===== config.mk =====
export PLATFORM = ihp-sg13g2
export DESIGN_NAME = atm_ctrl_p
export DESIGN_NICKNAME = d
export VERILOG_FILES = /design/src/rtl/atm_pkg.sv /design/src/rtl/atm_acct_table.sv /design/src/rtl/atm_ctrl_p.sv
export SDC_FILE = /design/constraint.sdc
export NUM_CORES = 1
export LEC_CHECK = 0
export ABC_CLOCK_PERIOD_IN_PS = 6400
export BUFFER_PORTS_ARGS = -buffer_cell sg13g2_buf_2
export CELL_PAD_IN_SITES_DETAIL_PLACEMENT = 0
export CELL_PAD_IN_SITES_GLOBAL_PLACEMENT = 1
export CORE_AREA = 18 18 390 393
export CTS_CLUSTER_DIAMETER = 200
export DETAILED_ROUTE_END_ITERATION = 10
export DIE_AREA = 0 0 408 411
export PLACE_DENSITY_LB_ADDON = 0.1
export SYNTH_ARGS = -nofsm -noshare
export SYNTH_HDL_FRONTEND = slang
export SYNTH_SLANG_ARGS = --single-unit

===== constraint.sdc =====
create_clock -name clk -period 6.4 [get_ports clk]
set_input_delay 0.64 -clock clk [delete_from_list [all_inputs] [get_ports clk]]
set_output_delay 0.64 -clock clk [all_outputs]
set_load 0.03 [all_outputs]

===== src/rtl/atm_pkg.sv =====
// atm_pkg: shared FSM state, request op, transaction type and
// response code constants for the ATM controller.
package atm_pkg;

    localparam logic [2:0] S_IDLE   = 3'd0;
    localparam logic [2:0] S_SEARCH = 3'd1;
    localparam logic [2:0] S_AUTH   = 3'd2;
    localparam logic [2:0] S_MENU   = 3'd3;
    localparam logic [2:0] S_EXEC   = 3'd4;
    localparam logic [2:0] S_RESP   = 3'd5;

    localparam logic [1:0] OP_CARD = 2'd0;
    localparam logic [1:0] OP_PIN  = 2'd1;
    localparam logic [1:0] OP_TXN  = 2'd2;
    localparam logic [1:0] OP_END  = 2'd3;

    localparam logic [1:0] TXN_BAL = 2'd0;
    localparam logic [1:0] TXN_WDL = 2'd1;
    localparam logic [1:0] TXN_DEP = 2'd2;

    localparam logic [2:0] RC_OK     = 3'd0;
    localparam logic [2:0] RC_NOACCT = 3'd1;
    localparam logic [2:0] RC_BADPIN = 3'd2;
    localparam logic [2:0] RC_LOCKED = 3'd3;
    localparam logic [2:0] RC_LIMIT  = 3'd4;
    localparam logic [2:0] RC_NSF    = 3'd5;
    localparam logic [2:0] RC_OVFL   = 3'd6;
    localparam logic [2:0] RC_SEQ    = 3'd7;

    function automatic logic state_ready(input logic [2:0] s);
        return (s == S_IDLE) || (s == S_AUTH) || (s == S_MENU);
    endfunction

endpackage


===== src/rtl/atm_acct_table.sv =====
// atm_acct_table: account store with valid/lock bits; a provisioning
// write always overrides a same-cycle balance update to that entry.
module atm_acct_table #(
    parameter int NUM_ACCTS = 16,
    parameter int ACCT_W    = 16,
    parameter int PIN_W     = 8,
    parameter int BAL_W     = 16,
    localparam int AW = $clog2(NUM_ACCTS),
    localparam int DW = ACCT_W + PIN_W + BAL_W
) (
    input  logic              clk,
    input  logic              rst,
    input  logic              prov_we,
    input  logic [AW-1:0]     prov_addr,
    input  logic [DW-1:0]     prov_data,
    input  logic              upd_we,
    input  logic [AW-1:0]     upd_idx,
    input  logic [BAL_W-1:0]  upd_bal,
    input  logic              lock_set,
    input  logic [AW-1:0]     lock_idx,
    input  logic [AW-1:0]     scan_idx,
    output logic              scan_valid,
    output logic              scan_lock,
    output logic [ACCT_W-1:0] scan_acct,
    output logic [BAL_W-1:0]  scan_bal,
    input  logic [AW-1:0]     cur_idx,
    output logic [PIN_W-1:0]  cur_pin,
    output logic [BAL_W-1:0]  cur_bal,
    output logic              conflict
);

    logic [DW-1:0]        mem [NUM_ACCTS];
    logic [NUM_ACCTS-1:0] vld;
    logic [NUM_ACCTS-1:0] lck;

    assign conflict   = prov_we && upd_we && (prov_addr == upd_idx);

    assign scan_valid = vld[scan_idx];
    assign scan_lock  = lck[scan_idx];
    assign scan_acct  = mem[scan_idx][DW-1 -: ACCT_W];
    assign scan_bal   = mem[scan_idx][BAL_W-1:0];
    assign cur_pin    = mem[cur_idx][BAL_W +: PIN_W];
    assign cur_bal    = mem[cur_idx][BAL_W-1:0];

    always_ff @(posedge clk) begin
        if (rst) begin
            vld <= '0;
            lck <= '0;
        end else begin
            if (lock_set)
                lck[lock_idx] <= 1'b1;
            if (prov_we) begin
                vld[prov_addr] <= 1'b1;
                lck[prov_addr] <= 1'b0;
            end
        end
    end

    // data survives reset; only the valid/lock bits are cleared
    always_ff @(posedge clk) begin
        if (!rst) begin
            if (upd_we && !conflict)
                mem[upd_idx][BAL_W-1:0] <= upd_bal;
            if (prov_we)
                mem[prov_addr] <= prov_data;
        end
    end

endmodule


===== src/rtl/atm_ctrl_p.sv =====
// atm_ctrl_p: ATM session controller -- card lookup by linear scan,
// PIN check with lockout, and balance/withdraw/deposit transactions.
module atm_ctrl_p
    import atm_pkg::*;
#(
    parameter int NUM_ACCTS = 16,
    parameter int ACCT_W    = 16,
    parameter int PIN_W     = 8,
    parameter int BAL_W     = 16,
    parameter int MAX_TRIES = 3,
    parameter int MIN_BAL   = 'h500,
    parameter int MAX_WDL   = 'h4000,
    localparam int AW = $clog2(NUM_ACCTS),
    localparam int DW = ACCT_W + PIN_W + BAL_W
) (
    input  logic              clk,
    input  logic              rst,
    input  logic              prov_we,
    input  logic [AW-1:0]     prov_addr,
    input  logic [DW-1:0]     prov_data,
    input  logic              req_valid,
    output logic              req_ready,
    input  logic [1:0]        req_op,
    input  logic [ACCT_W-1:0] req_acct,
    input  logic [PIN_W-1:0]  req_pin,
    input  logic [1:0]        req_txn,
    input  logic [BAL_W-1:0]  req_amt,
    output logic              rsp_valid,
    output logic [2:0]        rsp_code,
    output logic [BAL_W-1:0]  rsp_bal,
    output logic              session
);

    localparam int TW  = $clog2(MAX_TRIES + 1);
    localparam int BW1 = BAL_W + 1;
    localparam logic [TW-1:0]  MAXT = TW'(MAX_TRIES);
    localparam logic [BAL_W:0] MINB = BW1'(MIN_BAL);
    localparam logic [BAL_W:0] MAXW = BW1'(MAX_WDL);
    localparam logic [AW-1:0]  LAST = AW'(NUM_ACCTS - 1);

    logic [2:0]        state;
    logic [2:0]        ret;
    logic [AW-1:0]     sidx;
    logic [AW-1:0]     cur;
    logic [TW-1:0]     tries;
    logic [ACCT_W-1:0] acct_r;
    logic [1:0]        txn_r;
    logic [BAL_W-1:0]  amt_r;

    logic              scan_valid;
    logic              scan_lock;
    logic [ACCT_W-1:0] scan_acct;
    logic [BAL_W-1:0]  scan_bal;
    logic [PIN_W-1:0]  cur_pin;
    logic [BAL_W-1:0]  cur_bal;
    logic              conflict;

    logic              acc;
    logic              scan_hit;
    logic              pin_ok;
    logic              lock_set;
    logic              upd_we;
    logic [TW-1:0]     tries_inc;
    logic [BAL_W:0]    wneed;
    logic [BAL_W:0]    dsum;

    logic              ex_we;
    logic [2:0]        ex_code;
    logic [BAL_W-1:0]  ex_new;
    logic [2:0]        ex_code_f;
    logic [BAL_W-1:0]  ex_bal_f;

    assign req_ready = state_ready(state);
    assign rsp_valid = (state == S_RESP);
    assign acc       = req_valid && req_ready;
    assign scan_hit  = scan_valid && (scan_acct == acct_r);
    assign pin_ok    = (req_pin == cur_pin);
    assign tries_inc = tries + TW'(1);
    assign lock_set  = acc && (state == S_AUTH) && (req_op == OP_PIN)
                     && !pin_ok && (tries_inc == MAXT);

    // both limit checks are done one bit wider so nothing wraps
    assign wneed = {1'b0, amt_r} + MINB;
    assign dsum  = {1'b0, cur_bal} + {1'b0, amt_r};

    always_comb begin
        ex_we   = 1'b0;
        ex_code = RC_OK;
        ex_new  = cur_bal;
        if (txn_r == TXN_WDL) begin
            if ({1'b0, amt_r} > MAXW) begin
                ex_code = RC_LIMIT;
            end else if ({1'b0, cur_bal} < wneed) begin
                ex_code = RC_NSF;
            end else begin
                ex_we  = 1'b1;
                ex_new = cur_bal - amt_r;
            end
        end else if (txn_r == TXN_DEP) begin
            if (dsum[BAL_W]) begin
                ex_code = RC_OVFL;
            end else begin
                ex_we  = 1'b1;
                ex_new = dsum[BAL_W-1:0];
            end
        end else if (txn_r != TXN_BAL) begin
            ex_code = RC_SEQ;
        end
    end

    assign upd_we    = (state == S_EXEC) && ex_we;
    assign ex_code_f = conflict ? RC_SEQ : ex_code;
    assign ex_bal_f  = conflict ? prov_data[BAL_W-1:0] : ex_new;

    atm_acct_table #(
        .NUM_ACCTS (NUM_ACCTS),
        .ACCT_W    (ACCT_W),
        .PIN_W     (PIN_W),
        .BAL_W     (BAL_W)
    ) u_table (
        .clk        (clk),
        .rst        (rst),
        .prov_we    (prov_we),
        .prov_addr  (prov_addr),
        .prov_data  (prov_data),
        .upd_we     (upd_we),
        .upd_idx    (cur),
        .upd_bal    (ex_new),
        .lock_set   (lock_set),
        .lock_idx   (cur),
        .scan_idx   (sidx),
        .scan_valid (scan_valid),
        .scan_lock  (scan_lock),
        .scan_acct  (scan_acct),
        .scan_bal   (scan_bal),
        .cur_idx    (cur),
        .cur_pin    (cur_pin),
        .cur_bal    (cur_bal),
        .conflict   (conflict)
    );

    always_ff @(posedge clk) begin
        if (rst) begin
            state    <= S_IDLE;
            ret      <= S_IDLE;
            sidx     <= '0;
            cur      <= '0;
            tries    <= '0;
            acct_r   <= '0;
            txn_r    <= '0;
            amt_r    <= '0;
            rsp_code <= RC_OK;
            rsp_bal  <= '0;
            session  <= 1'b0;
        end else begin
            case (state)
                S_IDLE: if (acc) begin
                    state   <= S_RESP;
                    ret     <= S_IDLE;
                    rsp_bal <= '0;
                    if (req_op == OP_CARD) begin
                        acct_r <= req_acct;
                        sidx   <= '0;
                        state  <= S_SEARCH;
                    end else begin
                        rsp_code <= (req_op == OP_END) ? RC_OK : RC_SEQ;
                    end
                end
                S_SEARCH: begin
                    if (scan_hit) begin
                        state <= S_RESP;
                        if (scan_lock) begin
                            rsp_code <= RC_LOCKED;
                            rsp_bal  <= '0;
                            ret      <= S_IDLE;
                        end else begin
                            rsp_code <= RC_OK;
                            rsp_bal  <= scan_bal;
                            ret      <= S_AUTH;
                            cur      <= sidx;
                            tries    <= '0;
                            session  <= 1'b1;
                        end
                    end else if (sidx == LAST) begin
                        state    <= S_RESP;
                        rsp_code <= RC_NOACCT;
                        rsp_bal  <= '0;
                        ret      <= S_IDLE;
                    end else begin
                        sidx <= sidx + AW'(1);
                    end
                end
                S_AUTH: if (acc) begin
                    state    <= S_RESP;
                    ret      <= S_AUTH;
                    rsp_bal  <= cur_bal;
                    rsp_code <= RC_SEQ;
                    if (req_op == OP_PIN) begin
                        if (pin_ok) begin
                            rsp_code <= RC_OK;
                            ret      <= S_MENU;
                        end else if (tries_inc == MAXT) begin
                            rsp_code <= RC_LOCKED;
                            ret      <= S_IDLE;
                            tries    <= '0;
                            session  <= 1'b0;
                        end else begin
                            rsp_code <= RC_BADPIN;
                            tries    <= tries_inc;
                        end
                    end else if (req_op == OP_END) begin
                        rsp_code <= RC_OK;
                        ret      <= S_IDLE;
                        session  <= 1'b0;
                    end
                end
                S_MENU: if (acc) begin
                    state    <= S_RESP;
                    ret      <= S_MENU;
                    rsp_bal  <= cur_bal;
                    rsp_code <= RC_SEQ;
                    if (req_op == OP_TXN) begin
                        txn_r <= req_txn;
                        amt_r <= req_amt;
                        state <= S_EXEC;
                    end else if (req_op == OP_END) begin
                        rsp_code <= RC_OK;
                        ret      <= S_IDLE;
                        session  <= 1'b0;
                    end
                end
                S_EXEC: begin
                    rsp_code <= ex_code_f;
                    rsp_bal  <= ex_bal_f;
                    ret      <= S_MENU;
                    state    <= S_RESP;
                end
                S_RESP: state <= ret;
                default: state <= S_IDLE;
            endcase
        end
    end

endmodule


==> impl_metrics.json, run 1 <==
{
  "outcome": "finished with violations",
  "violations": "max-fanout violations",
  "synth-main-ff-cell": "dfrbpq_1",
  "rsz0062_at_grt": "false",
  "hp-class": "reg2reg",
  "slew_viol_final": 0,
  "fmax_mhz": 184.5,
  "cts_resized": 0,
  "ios": 114,
  "placed_cell_area_sq_um": 80420,
  "grt_pass1_vias": 31600,
  "startpoint_type": "flip-flop",
  "max-vdd-ir-drop_v": 0.007462,
  "via_count": 30820,
  "fp.dieW_um": 408,
  "slowest_stage": "nor2_1",
  "grt_pass1_wl_um": 255400,
  "gr-total-overflow": 0,
  "hold_viol_final": 0,
  "cp_max_fo": 8,
  "yosysSeqAreaShare_pct": 48.54,
  "grt_start_max_net_pins": 17,
  "postCtsHoldBufs": 0,
  "netlist_top_cells_area": "dfrbpq_1, mux4_1, mux2_1",
  "setup_viol": 0,
  "worst_pin_slew_ns": 1.204,
  "cp.arrival_ns": 5.62,
  "dr_wl_metal4_um": 8789,
  "crit_buf_inv": 8,
  "routed_wirelength_um": 176800,
  "period_minus_slack_ns": 5.419,
  "stdcell_count": 4587,
  "detail_route.wl_per_cell_um": 38.55,
  "design_area_sq_um": 85570,
  "root_buffer": "buf_16",
  "syn_inst": 3655,
  "p_int_mw": 10.78,
  "dp_cells": 4473,
  "synthXorXnorAreaFrac_pct": 0.8066,
  "diodes": 0,
  "start_util_pct": 54.93,
  "wl_metal2_um": 88460,
  "cpMostUsedCell": "buf_1",
  "drtIter0Drc": 2246,
  "yosys.area_share.simple_pct": 10.90,
  "cp-end-kind": "flip-flop",
  "hpwl_um": 136400,
  "fin_nets": 4678,
  "tns_ns": 0,
  "clock_sinks": 749,
  "avgSynthCellArea_sq_um": 20.68,
  "drive_gt1_share_pct": 6.061,
  "cts_buffer_depth": 3,
  "pwr-share-clk_pct": 30.0,
  "drc_errors": 0,
  "required_ns": 6.60,
  "ant_nets": 0,
  "fin_util_pct": 62.18,
  "cts_tree": "done",
  "synth_comb_area_leader": "multiplexers",
  "drv_cap": 0,
  "p_sw_mw": 2.533,
  "synth_most_common_cell": "dfrbpq_1",
  "swShare_pct": 19.03,
  "vias_per_cell": 6.718,
  "yosysTopAreaCellShare_pct": 48.54,
  "criticalPathCategory": "reg2reg",
  "combPwrFrac_pct": 11.9,
  "h-tree-depth": 4,
  "seqPwrFrac_pct": 58.2,
  "power_density_nw_per_um2": 155.6,
  "critPathMaxStageDelay_ns": 0.52,
  "fin_total_pwr_mw": 13.31,
  "slew_headroom_pct": 51.97,
  "grt_usage_pct": 13.36,
  "power.leakage_nw": 3762,
  "drt_first_pass_iters": 5,
  "postCtsSetupRepairBufs": 0,
  "finClkSkew_ns": 0.03950,
  "muxShareOfSynthArea_pct": 23.89,
  "path_cells": "buf_2, buf_1, buf_1, buf_1, mux4_1, mux4_1, buf_1, nand2b_1, and2_1, a21o_1, a21oi_1, a21oi_2, a221oi_1, or3_1, buf_1, buf_1, nor3_2, nor2_1, buf_1, a22oi_1, o21ai_1",
  "gp_congestion": 0.5436,
  "crit_family": "buffers and inverters",
  "yosys.area.top_type": "dfrbpq_1",
  "synthToLayoutAreaGrowth_pct": 13.20,
  "fanout_violations": 1,
  "core_area_sq_um": 137600,
  "antenna_found_initial": 0,
  "wl_metal3_um": 79480,
  "synth_commonest_cells": "dfrbpq_1, nand2_1, mux2_1, buf_1, mux4_1",
  "dieArea_sq_um": 167700,
  "netlist-cell-type-count": 43,
  "synth_seq_cells": 749,
  "syn-cell-area_sq_um": 75590,
  "yosys_warnings": 1,
  "numPortBuffers": 113,
  "die_h_um": 411,
  "clk_pin_slew_worst_paths_ns": 0.03,
  "worstSkewPairLatency_ns": 0.37,
  "numCtsBuffers": 111,
  "finalCritPeriodShare_pct": 84.67,
  "synth_compound_area_share_pct": 8.900,
  "n_tap_cell": 0,
  "core.rowCount": 98
}
==> cells by family (layout without fill, tap and decap cells) <==
kind of cell           count (synthesis)  after routing
AO/OA/AOI/OAI                        628            628
other                                  1            749
multiplexers                         697            697
buffers and inverters                559            743
AND/OR/NAND/NOR                      979            979
flip-flops                           749            749
XOR/XNOR                              42             42
==> routing by layer <==
layer,part of all wire [%],up-vias,GRT usage [%]
Metal5,0.064,-,0
Metal4,5.0,14,0.7416
Metal3,45,887,21.94
Metal2,50,14670,31.63
Metal1,-,15240,-
==> flip-flops by register name (all words and copies together) (netlist names), named ones only <==
name,count
acct_r,16
cur,4
sidx,4
state,3
ret,2
rsp_code,3
u_table.lck,16
txn_r,2
rsp_bal,16
u_table.mem,640
u_table.vld,16
session,1
amt_r,16
tries,2
==> tightest hold or removal path, cell delays in order (launching register included) <==
cell and delay [ns]:
dfrbpq_1 0.17, a21oi_1 0.05, nor3_1 0.04
==> per-stage QoR <==
stage          hold WS (ns)  setup WS, ns
2_1_floorplan        0.2677         3.595
3_3_place_gp         0.2798         1.311
3_5_place_dp         0.2842         1.120
4_1_cts              0.2911         1.087
5_1_grt              0.2865        0.7378
6_report             0.2927        0.9812
==> cell usage in the layout (no fill, tap or decap), types with 2 or more instances in the layout <==
master,n
buf_16,113
xnor2_1,31
nand3_1,37
a221oi_1,100
nand2b_1,55
nor4_2,6
a22oi_1,217
nor2_2,13
tiehi,749
dfrbpq_1,749
nor3_1,101
nand3b_1,7
inv_1,75
nor2b_1,47
a21oi_1,132
buf_2,119
nor2_1,121
and4_1,4
mux4_1,271
and2_1,49
or2_1,13
o21ai_1,155
nor3_2,10
nand2_1,450
xor2_1,11
a21o_2,2
buf_1,432
mux2_1,426
or4_1,2
a21oi_2,5
nor4_1,16
and3_1,11
nand2_2,2
a21o_1,17
nand4_1,23
or3_1,8
nand2b_2,2
==> path summary, 6_finish.rpt <==
| path | start | to | slack, ns | cells after the start |
|---|---|---|---|---|
| max | flip-flop | u_table.mem[5][14] | 0.98 | 21 |
| min | u_table.lck[1] | u_table.lck[1] | 0.29 | 2 |
| max reg2reg | flip-flop | u_table.mem[5][14] | 0.98 | 21 |
| min reg2reg | u_table.lck[1] | u_table.lck[1] | 0.29 | 2 |
==> cell type report <==
type                    instances  area [sq um]
tie cells                     749          5436
flip-flops and latches        749         36690
inverters                      77         426.4
multi-input cells            2346         33640
clock buffers                 114          5149
repair buffers                552          4229
fillers                      6720         52060
==> power groups by stage <==
stage / Combinational [mW] / Sequential, mW / Clock [mW]
6_report: 1.58 / 7.74 / 3.99
2_1_floorplan: 1.24 / 7.63 / 0
3_3_place_gp: 1.54 / 7.77 / 0
5_1_grt: 1.71 / 7.80 / 4.16
4_1_cts: 1.56 / 7.74 / 4.00
3_5_place_dp: 1.55 / 7.78 / 0
No activity file was read; power rests on OpenSTA's default activity.
==> inputs of run 2 (changes only) <==
ABC_CLOCK_PERIOD_IN_PS = 4400   (was 6400)
CORE_AREA = 18 18 416 419   (was 18 18 390 393)
DIE_AREA = 0 0 434 437   (was 0 0 408 411)
clock period = 4.4 ns   (was 6.4 ns; I/O delays follow)
==> impl_metrics.json, run 2 (synthesis results as in run 1) <==
{
  "violations": "max-fanout violations",
  "gp_congestion": 0.5022,
  "worst_pin_slew_ns": 0.8062,
  "die_h_um": 437,
  "setup_viol": 0,
  "required_ns": 4.63,
  "rsz0062_at_grt": "false",
  "core_area_sq_um": 157700,
  "power.leakage_nw": 4951,
  "fmax_mhz": 242.1,
  "largest-register": "u_table.mem",
  "fp.dieW_um": 434,
  "worstSkewPairLatency_ns": 0.36,
  "design_area_sq_um": 86460,
  "finClkSkew_ns": 0.01738,
  "period_minus_slack_ns": 4.130,
  "dr_wl_metal4_um": 9514,
  "hold_viol_final": 0,
  "criticalPathCategory": "reg2reg",
  "grt_pass1_wl_um": 268100,
  "diodes": 0,
  "fin_util_pct": 54.81,
  "mostFrequentLayoutCell": "tiehi",
  "final_cell_mix": "tiehi, dfrbpq_1, nand2_1",
  "root_buffer": "buf_16",
  "fanout_violations": 1,
  "finalCritPeriodShare_pct": 93.87,
  "slew_headroom_pct": 67.85,
  "grt_usage_pct": 12.62,
  "wl_metal3_um": 85320,
  "cp.arrival_ns": 4.36,
  "start_util_pct": 47.92,
  "synthToLayoutAreaGrowth_pct": 14.37,
  "cp_max_fo": 8,
  "tns_ns": 0,
  "numCtsBuffers": 111,
  "max-vdd-ir-drop_v": 0.005423,
  "cts_tree": "done",
  "cts_buffer_depth": 3,
  "clk_pin_slew_worst_paths_ns": 0.03,
  "hp-class": "in2reg",
  "via_count": 31660,
  "placed_cell_area_sq_um": 81180,
  "dieArea_sq_um": 189700,
  "n_tap_cell": 0,
  "grt_pass1_vias": 32290,
  "ios": 114,
  "worst_hold_slack_ns": 0.2482,
  "numPortBuffers": 113,
  "wl_metal2_um": 94100,
  "gr-total-overflow": 0,
  "drc_errors": 0,
  "cp-end-kind": "flip-flop",
  "drive_gt1_share_pct": 7.453,
  "hpwl_um": 145300,
  "fin_nets": 4760,
  "drv_cap": 0,
  "core.rowCount": 105,
  "fin_total_pwr_mw": 19.44,
  "detail_route.wl_per_cell_um": 40.53,
  "drt_first_pass_iters": 5,
  "clock_sinks": 749,
  "outcome": "finished with violations",
  "grt_start_max_net_pins": 17,
  "largest_reg_flops": 640,
  "h-tree-depth": 4,
  "routed_wirelength_um": 189200,
  "ant_nets": 0,
  "antenna_found_initial": 2,
  "drtIter0Drc": 2174,
  "startpoint_type": "flip-flop",
  "power_density_nw_per_um2": 224.8,
  "slew_viol_final": 0,
  "vias_per_cell": 6.780
}
==> run 2: changes by cell type in the layout (fill, tap and decap cells not counted), sizes merged <==
cell,previous run,this run
buf,666,748
==> run 2: final cells by class <==
type,count,area (sq um)
fillers,8385,71290
flip-flops and latches,749,36700
multi-input cells,2346,33640
tie cells,749,5436
clock buffers,114,5149
repair buffers,634,5111
inverters,77,426.4
==> run 2: stage by stage <==
step | worst slack (ns) | cells
5_1_grt | 0.02109 | 4669
6_report | 0.2696 | 4669
2_1_floorplan | 1.595 | 4403
3_5_place_dp | 0.2595 | 4543
3_3_place_gp | 0.2761 | 4543
4_1_cts | 0.2389 | 4657
==> run 2: final timing paths <==
path,from,end,slack (ns),cells after the start
worst max-delay path,flip-flop,u_table.mem[3][9],0.27,20
worst min register to register,u_table.vld[2],u_table.vld[2],0.29,2
worst max register to register,flip-flop,u_table.mem[3][9],0.27,20
worst min-delay path,req_amt[6],amt_r[6],0.25,3
==> run 2: routing by layer <==
| metal | vias up | global-route usage [%] | share of wire, % |
|---|---|---|---|
| Metal3 | 924 | 20.59 | 45 |
| Metal5 | - | 0.02667 | 0.15 |
| Metal4 | 28 | 1.065 | 5.0 |
| Metal1 | 15410 | - | - |
| Metal2 | 15290 | 29.82 | 50 |
==> run 2: repair_timing <==
action / 4_1_cts / 5_1_grt
setup buffers: 0 / 12
hold endpoints to repair: 0 / 0
setup endpoints to repair: 0 / 9
resized for setup: 0 / 5
hold buffers: 0 / 0
==> run 2: where the power goes <==
part / switching [mW] / total (mW) / internal [mW]
combinational: 1.12 / 2.35 / 1.23
clock: 2.10 / 5.84 / 3.74
sequential: 0.519 / 11.2 / 10.7
total: 3.73 / 19.4 / 15.7
==> run 2: worst max-delay path: stages (launching register included) <==
cell and delay, ns:
dfrbpq_1 0.35, buf_4 0.25, buf_2 0.23, mux4_1 0.29
mux4_1 0.35, nand2_1 0.13, nand2b_1 0.08, a221oi_1 0.20
nand4_1 0.22, nor2_2 0.13, a21o_1 0.15, a221oi_1 0.07
buf_1 0.18, buf_1 0.20, buf_1 0.14, a221oi_1 0.20
nand3_1 0.27, buf_1 0.23, buf_1 0.16, a22oi_1 0.09
nand2_1 0.07
